==> src/rtl/modn_pkg.sv <==
// Shared types and helpers for the mod-N sequencing controller.
package modn_pkg;

    typedef enum logic [1:0] {
        IDLE = 2'd0,
        RUN  = 2'd1,
        HOLD = 2'd2,
        DONE = 2'd3
    } state_t;

    localparam int unsigned MIN_N = 2;

    // A config is usable when the modulus is in range and a one-shot run has work to do.
    function automatic logic cfg_ok(input int unsigned n, input int unsigned max_n,
                                    input logic oneshot, input int unsigned reps);
        return (n >= MIN_N) && (n <= max_n) && !(oneshot && (reps == 0));
    endfunction

endpackage

==> src/rtl/modn_core.sv <==
// Mod-N count register: synchronous clear, advances on en, wraps at n-1.
module modn_core #(
    parameter int unsigned WIDTH = 4
) (
    input  logic             clk,
    input  logic             reset,
    input  logic             en,
    input  logic             clr,
    input  logic [WIDTH:0]   n,
    output logic [WIDTH-1:0] count,
    output logic             wrap_c
);

    logic [WIDTH:0] last;

    // Compare in WIDTH+1 bits so n = 2**WIDTH gives a terminal count of all-ones.
    assign last   = n - (WIDTH+1)'(1);
    assign wrap_c = en && ({1'b0, count} == last);

    always_ff @(posedge clk) begin
        if (!reset) begin
            count <= '0;
        end else if (clr) begin
            count <= '0;
        end else if (en) begin
            count <= wrap_c ? '0 : count + WIDTH'(1);
        end
    end

endmodule

==> src/rtl/modn_seq_ctrl.sv <==
// Run-time controller for a mod-N counter: config handshake, start/pause/stop, wrap tracking.
// Optional prescaler enabled by defining MODN_SEQ_PRESCALE_EN.
module modn_seq_ctrl
    import modn_pkg::*;
#(
    parameter int unsigned WIDTH     = 4,
    parameter int unsigned DEFAULT_N = 12,
    parameter int unsigned REP_W     = 8
) (
    input  logic             clk,
    input  logic             reset,
    input  logic             cfg_valid,
    output logic             cfg_ready,
    input  logic [WIDTH:0]   cfg_n,
    input  logic [REP_W-1:0] cfg_reps,
    input  logic             cfg_oneshot,
`ifdef MODN_SEQ_PRESCALE_EN
    input  logic [7:0]       cfg_div,
`endif
    input  logic             start,
    input  logic             pause,
    input  logic             stop,
    output logic [WIDTH-1:0] count,
    output logic             tick,
    output logic [REP_W-1:0] wraps,
    output logic             busy,
    output logic             done,
    output logic             cfg_err
);

    localparam int unsigned MAX_N = 2**WIDTH;

    state_t           state, st_nxt;
    logic [WIDTH:0]   n_reg;
    logic [REP_W-1:0] reps_reg, wraps_nxt;
    logic             oneshot_reg;
    logic             rdy, cfg_hit, cfg_good, cfg_acc;
    logic             run_adv, step, clr, wrap_c;

    assign rdy      = (state == IDLE) || (state == DONE);
    assign cfg_hit  = cfg_valid && rdy;
    assign cfg_good = cfg_ok(32'(cfg_n), MAX_N, cfg_oneshot, 32'(cfg_reps));
    assign cfg_acc  = cfg_hit && cfg_good;
    assign run_adv  = (state == RUN) && !stop && !pause;

`ifdef MODN_SEQ_PRESCALE_EN
    logic [7:0] div_reg, pre_cnt;
    logic       pre_hit;

    assign pre_hit = (pre_cnt == div_reg);
    assign step    = run_adv && pre_hit;

    // Prescaler only moves on advancing RUN cycles, so it freezes through HOLD.
    always_ff @(posedge clk) begin
        if (!reset) begin
            div_reg <= '0;
            pre_cnt <= '0;
        end else begin
            if (cfg_acc) div_reg <= cfg_div;
            if (clr) begin
                pre_cnt <= '0;
            end else if (run_adv) begin
                pre_cnt <= pre_hit ? '0 : pre_cnt + 8'd1;
            end
        end
    end
`else
    assign step = run_adv;
`endif

    modn_core #(.WIDTH(WIDTH)) u_core (
        .clk    (clk),
        .reset  (reset),
        .en     (step),
        .clr    (clr),
        .n      (n_reg),
        .count  (count),
        .wrap_c (wrap_c)
    );

    // Next state, wrap counter and datapath clear; stop > pause > start, config beats start.
    always_comb begin
        st_nxt    = state;
        wraps_nxt = wraps;
        clr       = 1'b0;
        unique case (state)
            IDLE, DONE: begin
                if (cfg_acc || stop) begin
                    st_nxt    = IDLE;
                    clr       = 1'b1;
                    wraps_nxt = '0;
                end else if (!pause && start) begin
                    st_nxt    = RUN;
                    clr       = 1'b1;
                    wraps_nxt = '0;
                end
            end
            RUN: begin
                if (stop) begin
                    st_nxt    = IDLE;
                    clr       = 1'b1;
                    wraps_nxt = '0;
                end else if (pause) begin
                    st_nxt = HOLD;
                end else if (wrap_c) begin
                    wraps_nxt = (&wraps) ? wraps : wraps + REP_W'(1);
                    if (oneshot_reg && (wraps_nxt == reps_reg)) st_nxt = DONE;
                end
            end
            HOLD: begin
                if (stop) begin
                    st_nxt    = IDLE;
                    clr       = 1'b1;
                    wraps_nxt = '0;
                end else if (!pause && start) begin
                    st_nxt = RUN;
                end
            end
            default: st_nxt = IDLE;
        endcase
    end

    always_ff @(posedge clk) begin
        if (!reset) begin
            state       <= IDLE;
            wraps       <= '0;
            tick        <= 1'b0;
            busy        <= 1'b0;
            done        <= 1'b0;
            cfg_ready   <= 1'b1;
            cfg_err     <= 1'b0;
            n_reg       <= (WIDTH+1)'(DEFAULT_N);
            reps_reg    <= '0;
            oneshot_reg <= 1'b0;
        end else begin
            state     <= st_nxt;
            wraps     <= wraps_nxt;
            tick      <= wrap_c;
            busy      <= (st_nxt == RUN) || (st_nxt == HOLD);
            done      <= (st_nxt == DONE);
            cfg_ready <= (st_nxt == IDLE) || (st_nxt == DONE);
            cfg_err   <= cfg_hit && !cfg_good;
            if (cfg_acc) begin
                n_reg       <= cfg_n;
                reps_reg    <= cfg_reps;
                oneshot_reg <= cfg_oneshot;
            end
        end
    end

endmodule

==> config.mk <==
export PLATFORM = ihp-sg13g2
export DESIGN_NAME = modn_seq_ctrl
export DESIGN_NICKNAME = d
export VERILOG_FILES = /design/src/rtl/modn_pkg.sv /design/src/rtl/modn_core.sv /design/src/rtl/modn_seq_ctrl.sv
export SDC_FILE = /design/constraint.sdc
export NUM_CORES = 1
export LEC_CHECK = 0
export BUFFER_PORTS_ARGS = -buffer_cell sg13g2_buf_4
export CAP_MARGIN = 20
export CORE_ASPECT_RATIO = 0.75
export CORE_UTILIZATION = 50
export DETAILED_ROUTE_END_ITERATION = 10
export PLACE_DENSITY = 0.72
export REMOVE_ABC_BUFFERS = 1
export SLEW_MARGIN = 30
export SYNTH_ARGS = -nofsm -noshare
export SYNTH_HDL_FRONTEND = slang
export SYNTH_SLANG_ARGS = --single-unit
export TNS_END_PERCENT = 50
==> constraint.sdc <==
create_clock -name clk -period 1.2 [get_ports clk]
set_input_delay 0.06 -clock clk [delete_from_list [all_inputs] [get_ports clk]]
set_output_delay 0.06 -clock clk [all_outputs]
set_load 0.005 [all_outputs]
==> results of run 1 <==
-- worst register-to-register path, stage by stage, from the launching register on --
cell and delay [ns]:
dfrbpq_2 0.21, nand3_1 0.12, buf_8 0.11, nor4_2 0.14, a221oi_1 0.15, nor4_2 0.12
nand4_1 0.16, nand4_1 0.08, and3_1 0.11
-- cells in the final DEF (no fill, tap or decap), types with 5 or more instances in the layout --
master         synthesis  final
a21oi_1               28     25
buf_1                  4     72
buf_2                  3     16
buf_4                  0     46
dfrbpq_1              33     22
dfrbpq_2               0     11
dlygate4sd3_1          0      7
inv_1                 13     20
nand2_1               39     37
nand2b_1              10     10
nand3_1               16     16
nand4_1               12     12
nor2_1                20     18
nor2b_1               10      9
nor3_1                15     10
nor3_2                 4      9
nor4_2                 3      5
o21ai_1               10     10
tiehi                  1     33
xnor2_1                5      5
xor2_1                 6      6
-- area by class of cell --
| cell class | count | share of cell area (%) |
|---|---|---|
| flip-flops and latches | 33 | 28.5 |
| tie cells | 33 | 4.17 |
| clock inverters | 7 | 0.663 |
| clock buffers | 9 | 2.27 |
| multi-input cells | 217 | 39.0 |
| repair buffers | 135 | 24.2 |
| inverters | 13 | 1.23 |
-- through the flow --
step	util [%]	setup TNS [ns]	setup slack, ns	std cells	cell area (µm²)
after floorplan	-	-0.422	-0.0858	296	4070
after global routing	78.6	-2.70	-0.207	447	5740
after CTS	76.5	-1.12	-0.119	441	5590
after detailed placement	71.1	-2.25	-0.161	409	5190
after global placement	71.1	-1.91	-0.139	409	5190
final	78.6	-1.27	-0.116	447	5740
-- cell usage after synthesis, drive strengths merged --
cell | n | area (µm²)
a21o | 2 | 25.4
a21oi | 28 | 254
a221oi | 4 | 58.1
a22oi | 4 | 43.4
and2 | 4 | 36.3
and3 | 4 | 50.8
and4 | 2 | 29.0
buf | 8 | 79.8
dfrbpq | 33 | 1620
inv | 13 | 70.8
mux2 | 3 | 54.4
nand2 | 39 | 283
nand2b | 12 | 120
nand3 | 16 | 145
nand3b | 1 | 12.7
nand4 | 12 | 131
nor2 | 20 | 145
nor2b | 11 | 103
nor3 | 19 | 201
nor4 | 7 | 109
o21ai | 10 | 90.7
or2 | 4 | 36.3
or3 | 1 | 12.7
or4 | 3 | 43.5
tiehi | 1 | 7.26
xnor2 | 5 | 72.6
xor2 | 6 | 87.1
-- per-layer routing --
layer	global-route usage [%]	up-vias	routed length [µm]
Metal5	0	-	0
Metal4	0	0	184
Metal3	14.6	50	4340
Metal2	18.6	1061	4250
Metal1	-	1301	-
-- cell families after synthesis --
kind of cell / after synthesis
simple gates: 155
xor+xnor: 11
mux: 3
compound gates: 48
flops: 33
buf+inv: 21
other cells: 1
-- worst paths after layout --
kind,startpoint,cells after the start,endpoint,slack [ns]
setup / recovery,wraps[4],8,cfg_ready,-0.12
hold / removal,cfg_oneshot,3,oneshot_reg,0.01
setup reg to reg,wraps[4],8,cfg_ready,-0.12
hold reg to reg,oneshot_reg,2,oneshot_reg,0.35
-- power breakdown --
group | switching (mW) | total [mW] | internal [mW]
clock | 0.280 | 0.572 | 0.292
combinational | 0.110 | 0.225 | 0.115
sequential | 0.0215 | 1.54 | 1.51
-- timing repair --
item                                    in CTS  in global routing
setup buffers                                9                  7
hold buffers                                 7                  0
pin swaps                                   28                 18
gates resized for setup                     14                 24
endpoints found under the setup margin      16                 30
endpoints found under the hold margin        7                  0
gates cloned                                 0                  0
==> results_dict.tcl, run 1 <==
set metrics [dict create \
    max_cap_violations 0 \
    min_period_ns 1.32 \
    grt_max_degree 9 \
    drv_slew 0 \
    num_io_pins 37 \
    wl_um 8780 \
    drc 0 \
    clk_pin_slew_worst_paths_ns 0.04 \
    regArea_um2 1640 \
    status "finished, violations left" \
    port_buffers 36 \
    cp-end-kind "flop" \
    ys_ff_latch 33 \
    layout-drive-gt1-share_pct 23.0 \
    slowest_stage "dfrbpq_2" \
    worstMarginPinSlew_ns 0.238 \
    grt_overflow 0 \
    n_antenna_cell 0 \
    worst_slack_ns -0.116 \
    routedWlPerCell_um 19.6 \
    die_y_um 112 \
    routabilityCongestion 0.547 \
    synth_comb_area_leader "simple AND/OR/NAND/NOR gates" \
    num_vias 2412 \
    gr-usage-all-layers_pct 8.16 \
    clock-root-buffer "buf_4" \
    hpwl_um 6890 \
    required_ns 1.31 \
    core-area_um2 7310 \
    h-tree-depth 3 \
    path_delay_family "simple AND/OR/NAND/NOR gates" \
    violations "negative setup slack" \
    drt_first_pass_iters 4 \
    hold_class "in2reg" \
    postSynthCellCount 272 \
    fmax_ghz 0.760 \
    viasPerCell 5.40 \
    power_mw 2.33 \
    cpPeakStageDelay_ns 0.21 \
    die-area_um2 15300 \
    yosys.area_share.simple_pct 37.2 \
    cts.sinks 33 \
    p_per_area_nw_per_um2 406 \
    syn_area_per_cell_um2 14.4 \
    critPathLaunchType "flop" \
    clk_latency_ns 0.23 \
    ant_nets 0 \
    crit_chain "nand3_1, buf_8, nor4_2, a221oi_1, nor4_2, nand4_1, nand4_1, and3_1" \
    clockBufferDepth 2 \
    crit_buf_inv 1 \
    grt_pass1_wl_um 14300 \
    synth_compound_area_share_pct 12.0 \
    n_fill_cell 353 \
    worstPathArrival_ns 1.43 \
    nets 462 \
    fin_worst_skew_ns 0.00625 \
    yosysUniqueCellTypes 33 \
    ys_warn_count 1 \
    drv_fanout 0 \
    rows 19 \
    max-slew-margin-rel_pct 90.5 \
    die_w_um 137 \
    leakagePower_nw 129 \
    rsz0062_at_grt "true" \
    synth.mux.area_fraction_pct 1.39 \
    synthXorXnorAreaFrac_pct 4.07 \
    antenna_found_initial 0 \
    grt_pass1_vias 2466 \
    area_growth_pct 46.6 \
    start_util_pct 53.6 \
    timing.setup.critical_path_class "reg2reg" \
    syn-cell-area_um2 3920 \
    period_share_pct 110 \
    setup_viol 17 \
    n_tap_cell 0 \
    final_hold_viol_count 0 \
    yosysSeqAreaShare_pct 41.3 \
    whs_ns 0.0123 \
    cts_tree "done" \
    cp_max_fo 5 \
    cts_buffers 9 \
    multiInputGateArea_um2 2240 \
    ir_drop_mv 7.11 \
    first_iter_violations 93 \
]
Note: power is estimated with default switching activity, not from simulation.
==> inputs of run 2 (changes only) <==
REMOVE_ABC_BUFFERS = unset   (was 1)
==> run 2 against run 1 <==
  * The run still ends with negative setup slack unresolved
  * Total power rose by 0.24%
  * Sequential power barely moved
  * Combinational power barely moved
  * Sequential share of layout area rose by 0.27 points
  * Worst setup slack got worse by 0.017 ns
  * Die area did not move
  * Final area fell by 0.82%
  * Critical path type unchanged
==> results_dict.tcl, run 2 (synthesized netlist as in run 1, its figures left out) <==
set metrics [dict create \
    die-area_um2 15300 \
    cp_max_fo 6 \
    h-tree-depth 3 \
    final_area_um2 5700 \
    cp-end-kind "flop" \
    viasPerCell 5.68 \
    clock-root-buffer "buf_4" \
    worst_slack_ns -0.134 \
    grt_overflow 0 \
    required_ns 1.29 \
    hold_depth 3 \
    critPathLaunchType "flop" \
    period_share_pct 111 \
    die_y_um 112 \
    p_per_area_nw_per_um2 410 \
    drv_slew 0 \
    fmax_ghz 0.750 \
    routabilityCongestion 0.502 \
    rows 19 \
    cts_buffers 9 \
    n_antenna_cell 0 \
    timing.setup.critical_path_class "reg2reg" \
    slowest_stage "a221oi_1" \
    switching_power_uw 418 \
    regArea_um2 1640 \
    tns_ns -1.61 \
    core-area_um2 7310 \
    setup_viol 16 \
    drv_fanout 0 \
    n_fill_cell 351 \
    grt_pass1_vias 2469 \
    crit_chain "nor4_2, nor3_1, a221oi_1, nor3_2, nand2b_2, or2_1, a22oi_1" \
    routedWlPerCell_um 20.4 \
    nets 460 \
    area_growth_pct 45.4 \
    metal2_length_um 4360 \
    r2r_slack_ns -0.13 \
    first_iter_violations 113 \
    post_dp_cell_area_um2 5270 \
    metal3_wirelength_um 4300 \
    n_tap_cell 0 \
    swShare_pct 17.9 \
    rsz0062_at_grt "true" \
    clkPwrFrac_pct 24.7 \
    power_mw 2.34 \
    r2r_cells 7 \
    multiInputGateArea_um2 2220 \
    start_util_pct 53.6 \
    gr-usage-all-layers_pct 8.26 \
    metal4_length_um 387 \
    wl_um 9080 \
    antenna_found_initial 0 \
    seq_power_share_pct 65.7 \
    mostFrequentLayoutCells "buf_1, buf_4, nand2_1" \
    port_buffers 36 \
    hold_class "in2reg" \
    cts_tree "done" \
    leakagePower_nw 131 \
    ant_nets 0 \
    reg2reg_to "wraps[6]" \
    max_cap_violations 0 \
    grt_pass1_wl_um 14500 \
    worstMarginPinSlew_ns 0.228 \
    drt_first_pass_iters 5 \
    clockBufferDepth 2 \
    status "finished, violations left" \
    final_hold_viol_count 0 \
    drc 0 \
    min_period_ns 1.33 \
    violations "negative setup slack" \
    whs_ns 0.0105 \
    whs_endpoint "oneshot_reg" \
    clk_latency_ns 0.23 \
    p_comb_share_pct 9.6 \
    layout_commonest_cell "buf_1" \
    max-slew-margin-rel_pct 90.9 \
    worstPathArrival_ns 1.43 \
    hpwl_um 7160 \
    die_w_um 137 \
    cts.sinks 33 \
    crit_buf_inv 0 \
    fin_util_pct 78.0 \
    clk_pin_slew_worst_paths_ns 0.05 \
    intPower_mw 1.92 \
    layout-drive-gt1-share_pct 22.2 \
    fin_worst_skew_ns 0.00774 \
    min_from "cfg_oneshot" \
    path_delay_family "simple AND/OR/NAND/NOR gates" \
    num_io_pins 37 \
    cpPeakStageDelay_ns 0.22 \
    grt_max_degree 9 \
    num_vias 2529 \
    ir_drop_mv 4.23 \
    timing.rr.start "n_reg[2]" \
]
## run 2: cell count changes in the layout (fill, tap and decap cells not counted), moves of 3 or more
cell / change
buf_1: +4
buf_4: +3
dlygate4sd3_1: -3
buf_2: -6
## run 2: worst reg2reg max path: stages, from the launching register on
cell      delay (ns)
dfrbpq_2        0.21
nor4_2          0.16
nor3_1          0.06
a221oi_1        0.22
nor3_2          0.14
nand2b_2        0.15
or2_1           0.17
a22oi_1         0.09
## run 2: how the worst max path moves through the flow
stage,startpoint,end,slack (ns),depth (start not counted)
final,n_reg[2],wraps[6],-0.13,7
after CTS,n_reg[2],wraps[4],-0.12,8
after detailed placement,n_reg[2],wraps[4],-0.14,7
after floorplan,wraps[3],cfg_ready,-0.04,8
after global placement,n_reg[2],wraps[5],-0.15,7
after global routing,n_reg[2],wraps[5],-0.24,8
## run 2: layer usage
layer	vias to the layer above	global-route usage (%)	part of all wire, %
Metal2	1132	19.4	48
Metal5	-	0	0.40
Metal1	1298	-	-
Metal4	5	0.125	4.3
Metal3	94	14.2	47
## run 2: final cells by class
type	count	share of cell area [%]
clock buffer	9	2.29
clock inverter	7	0.669
inverter	13	1.24
multi-input combinational	217	39.0
sequential	33	28.8
tie	33	4.20
timing repair buffer	133	23.9
## run 2: power by group through the flow
stage	Clock (mW)	Sequential [mW]	Combinational [mW]
2_1_floorplan	0	1.54	0.103
3_3_place_gp	0	1.55	0.194
3_5_place_dp	0	1.55	0.198
4_1_cts	0.592	1.53	0.206
5_1_grt	0.639	1.54	0.246
6_report	0.577	1.54	0.224
## run 2: repair_timing
action | 4_1_cts | 5_1_grt
pin swaps | 10 | 22
hold buffers | 1 | 3
gates resized for setup | 6 | 26
setup buffers | 7 | 4
hold endpoints to repair | 1 | 3
setup endpoints to repair | 24 | 28
## run 2: metrics by stage
step | worst slack, ns | cells
6_report | -0.134 | 445
5_1_grt | -0.244 | 445
4_1_cts | -0.119 | 440
3_5_place_dp | -0.142 | 416
3_3_place_gp | -0.151 | 416
2_1_floorplan | -0.0434 | 304
==> inputs of run 3 (changes only) <==
CTS_BUF_LIST = sg13g2_buf_16   (was unset)
==> run 3 against run 2 <==
  * The flow still finishes with violations (negative setup slack)
  * Cell count is 0.67% higher
  * Combinational power is 2% lower
  * Via count is 3.6% higher
  * Clock power grew to 2.7 times the previous value
  * Sequential power hardly changed
  * Worst hold slack better by 0.064 ns
  * Flip-flop and latch count stayed put
  * Clock skew is 0.0047 ns lower
  * Non-clock buffer count is 3 higher
  * Maximum frequency is 0.32% lower
  * Global-route usage is 0.81 points higher
==> results_dict.tcl, run 3 (synthesized netlist as in run 1, its figures left out) <==
set metrics [dict create \
    status "finished, violations left" \
    grt_pass1_vias 2538 \
    cp-end-kind "flop" \
    clockBufferDepth 2 \
    port_buffers 36 \
    rows 19 \
    routabilityCongestion 0.502 \
    clkPwrFrac_pct 46.5 \
    violations "negative setup slack" \
    critPathLaunchType "flop" \
    die_y_um 112 \
    fmax_ghz 0.747 \
    drc 0 \
    metal4_length_um 575 \
    tns_ns -1.60 \
    gr-usage-all-layers_pct 9.07 \
    n_fill_cell 317 \
    die-area_um2 15300 \
    ant_nets 0 \
    switching_power_uw 563 \
    core-area_um2 7310 \
    h-tree-depth 3 \
    intPower_mw 2.73 \
    p_per_area_nw_per_um2 553 \
    viasPerCell 5.85 \
    worstMarginPinSlew_ns 0.228 \
    num_io_pins 37 \
    cts_tree "done" \
    ir_drop_mv 6.97 \
    min_period_ns 1.34 \
    highest_layer "Metal5" \
    clock-root-buffer "buf_16" \
    cts.sinks 33 \
    seq_power_share_pct 46.8 \
    cp_max_fo 5 \
    setup_viol 16 \
    max_cap_violations 0 \
    layout-drive-gt1-share_pct 23.0 \
    swShare_pct 17.1 \
    grt_max_degree 9 \
    period_share_pct 112 \
    drt_first_pass_iters 4 \
    start_util_pct 53.6 \
    fin_worst_skew_ns 0.00308 \
    metal2_length_um 4680 \
    max-slew-margin-rel_pct 90.9 \
    area_growth_pct 51.9 \
    hpwl_um 7160 \
    n_antenna_cell 0 \
    hold_class "in2reg" \
    wl_um 9670 \
    antenna_found_initial 0 \
    n_tap_cell 0 \
    clk_latency_ns 0.16 \
    ctsHoldBuffers 0 \
    dp_slack_ns -0.142 \
    drv_fanout 0 \
    cts_buffers 9 \
    grt_overflow 0 \
    final_hold_viol_count 0 \
    clk_pin_slew_worst_paths_ns 0.02 \
    first_iter_violations 183 \
    timing.setup.critical_path_class "reg2reg" \
    layout_commonest_cell "buf_1" \
    num_vias 2620 \
    drv_slew 0 \
    die_w_um 137 \
    routedWlPerCell_um 21.6 \
    rsz0062_at_grt "true" \
    grt_pass1_wl_um 15400 \
    required_ns 1.22 \
    leakagePower_nw 126 \
    mostFrequentLayoutCells "buf_1, buf_4, nand2_1" \
    worstPathArrival_ns 1.36 \
    p_comb_share_pct 6.7 \
    worst_slack_ns -0.138 \
    metal3_wirelength_um 4390 \
    nets 463 \
]
==> run 3: worst max-delay path: stages, from the launching register on <==
cell and delay (ns):
dfrbpq_2 0.20, nor4_2 0.16, nor3_1 0.08, a221oi_1 0.23, nor3_2 0.11, buf_1 0.10
nor3_2 0.16, o21ai_1 0.10, o21ai_1 0.06
==> run 3: repair_timing <==
item                                    CTS  global route
setup buffers                            17             1
endpoints found under the setup margin   24            26
pin swaps                                28             6
endpoints found under the hold margin     0             0
gates resized for setup                  22             9
==> run 3: final timing paths <==
check,end,slack (ns),from,cells after the start
worst min-delay path,reps_reg[5],0.07,cfg_reps[5],3
worst min register to register,reps_reg[2],0.33,reps_reg[2],2
worst max register to register,wraps[5],-0.14,n_reg[2],8
worst max-delay path,wraps[5],-0.14,n_reg[2],8
==> run 3: stage by stage <==
stage	instances	util (%)	area (µm²)	total power [mW]	hold WS (ns)
floorplan	304	-	4170	1.65	0.141
global placement	416	72.1	5270	1.75	0.235
detailed placement	416	72.1	5270	1.75	0.236
CTS	448	81.0	5920	3.30	0.0663
global route	448	81.5	5950	3.38	0.0680
finish	448	81.5	5950	3.30	0.0742
==> run 3: area by class of cell <==
cell class	instances	area [µm²]	share of cell area [%]
Clock buffer	9	408	6.86
Multi-Input combinational cell	217	2240	37.5
Inverter	13	70.8	1.19
Sequential cell	33	1640	27.5
Timing Repair Buffer	136	1320	22.2
Clock inverter	7	38.1	0.640
Tie cell	33	240	4.02
==> run 3: routing by layer <==
metal   global-route usage (%)  vias up
Metal3                    14.6      122
Metal5                       0        -
Metal4                   0.281        2
Metal1                       -     1299
Metal2                    22.6     1197
==> run 3: power groups by stage <==
stage | Sequential [mW] | Clock [mW] | Combinational [mW]
2_1_floorplan | 1.54 | 0 | 0.103
3_3_place_gp | 1.55 | 0 | 0.194
3_5_place_dp | 1.55 | 0 | 0.198
4_1_cts | 1.54 | 1.55 | 0.208
5_1_grt | 1.55 | 1.60 | 0.240
6_report | 1.54 | 1.53 | 0.220
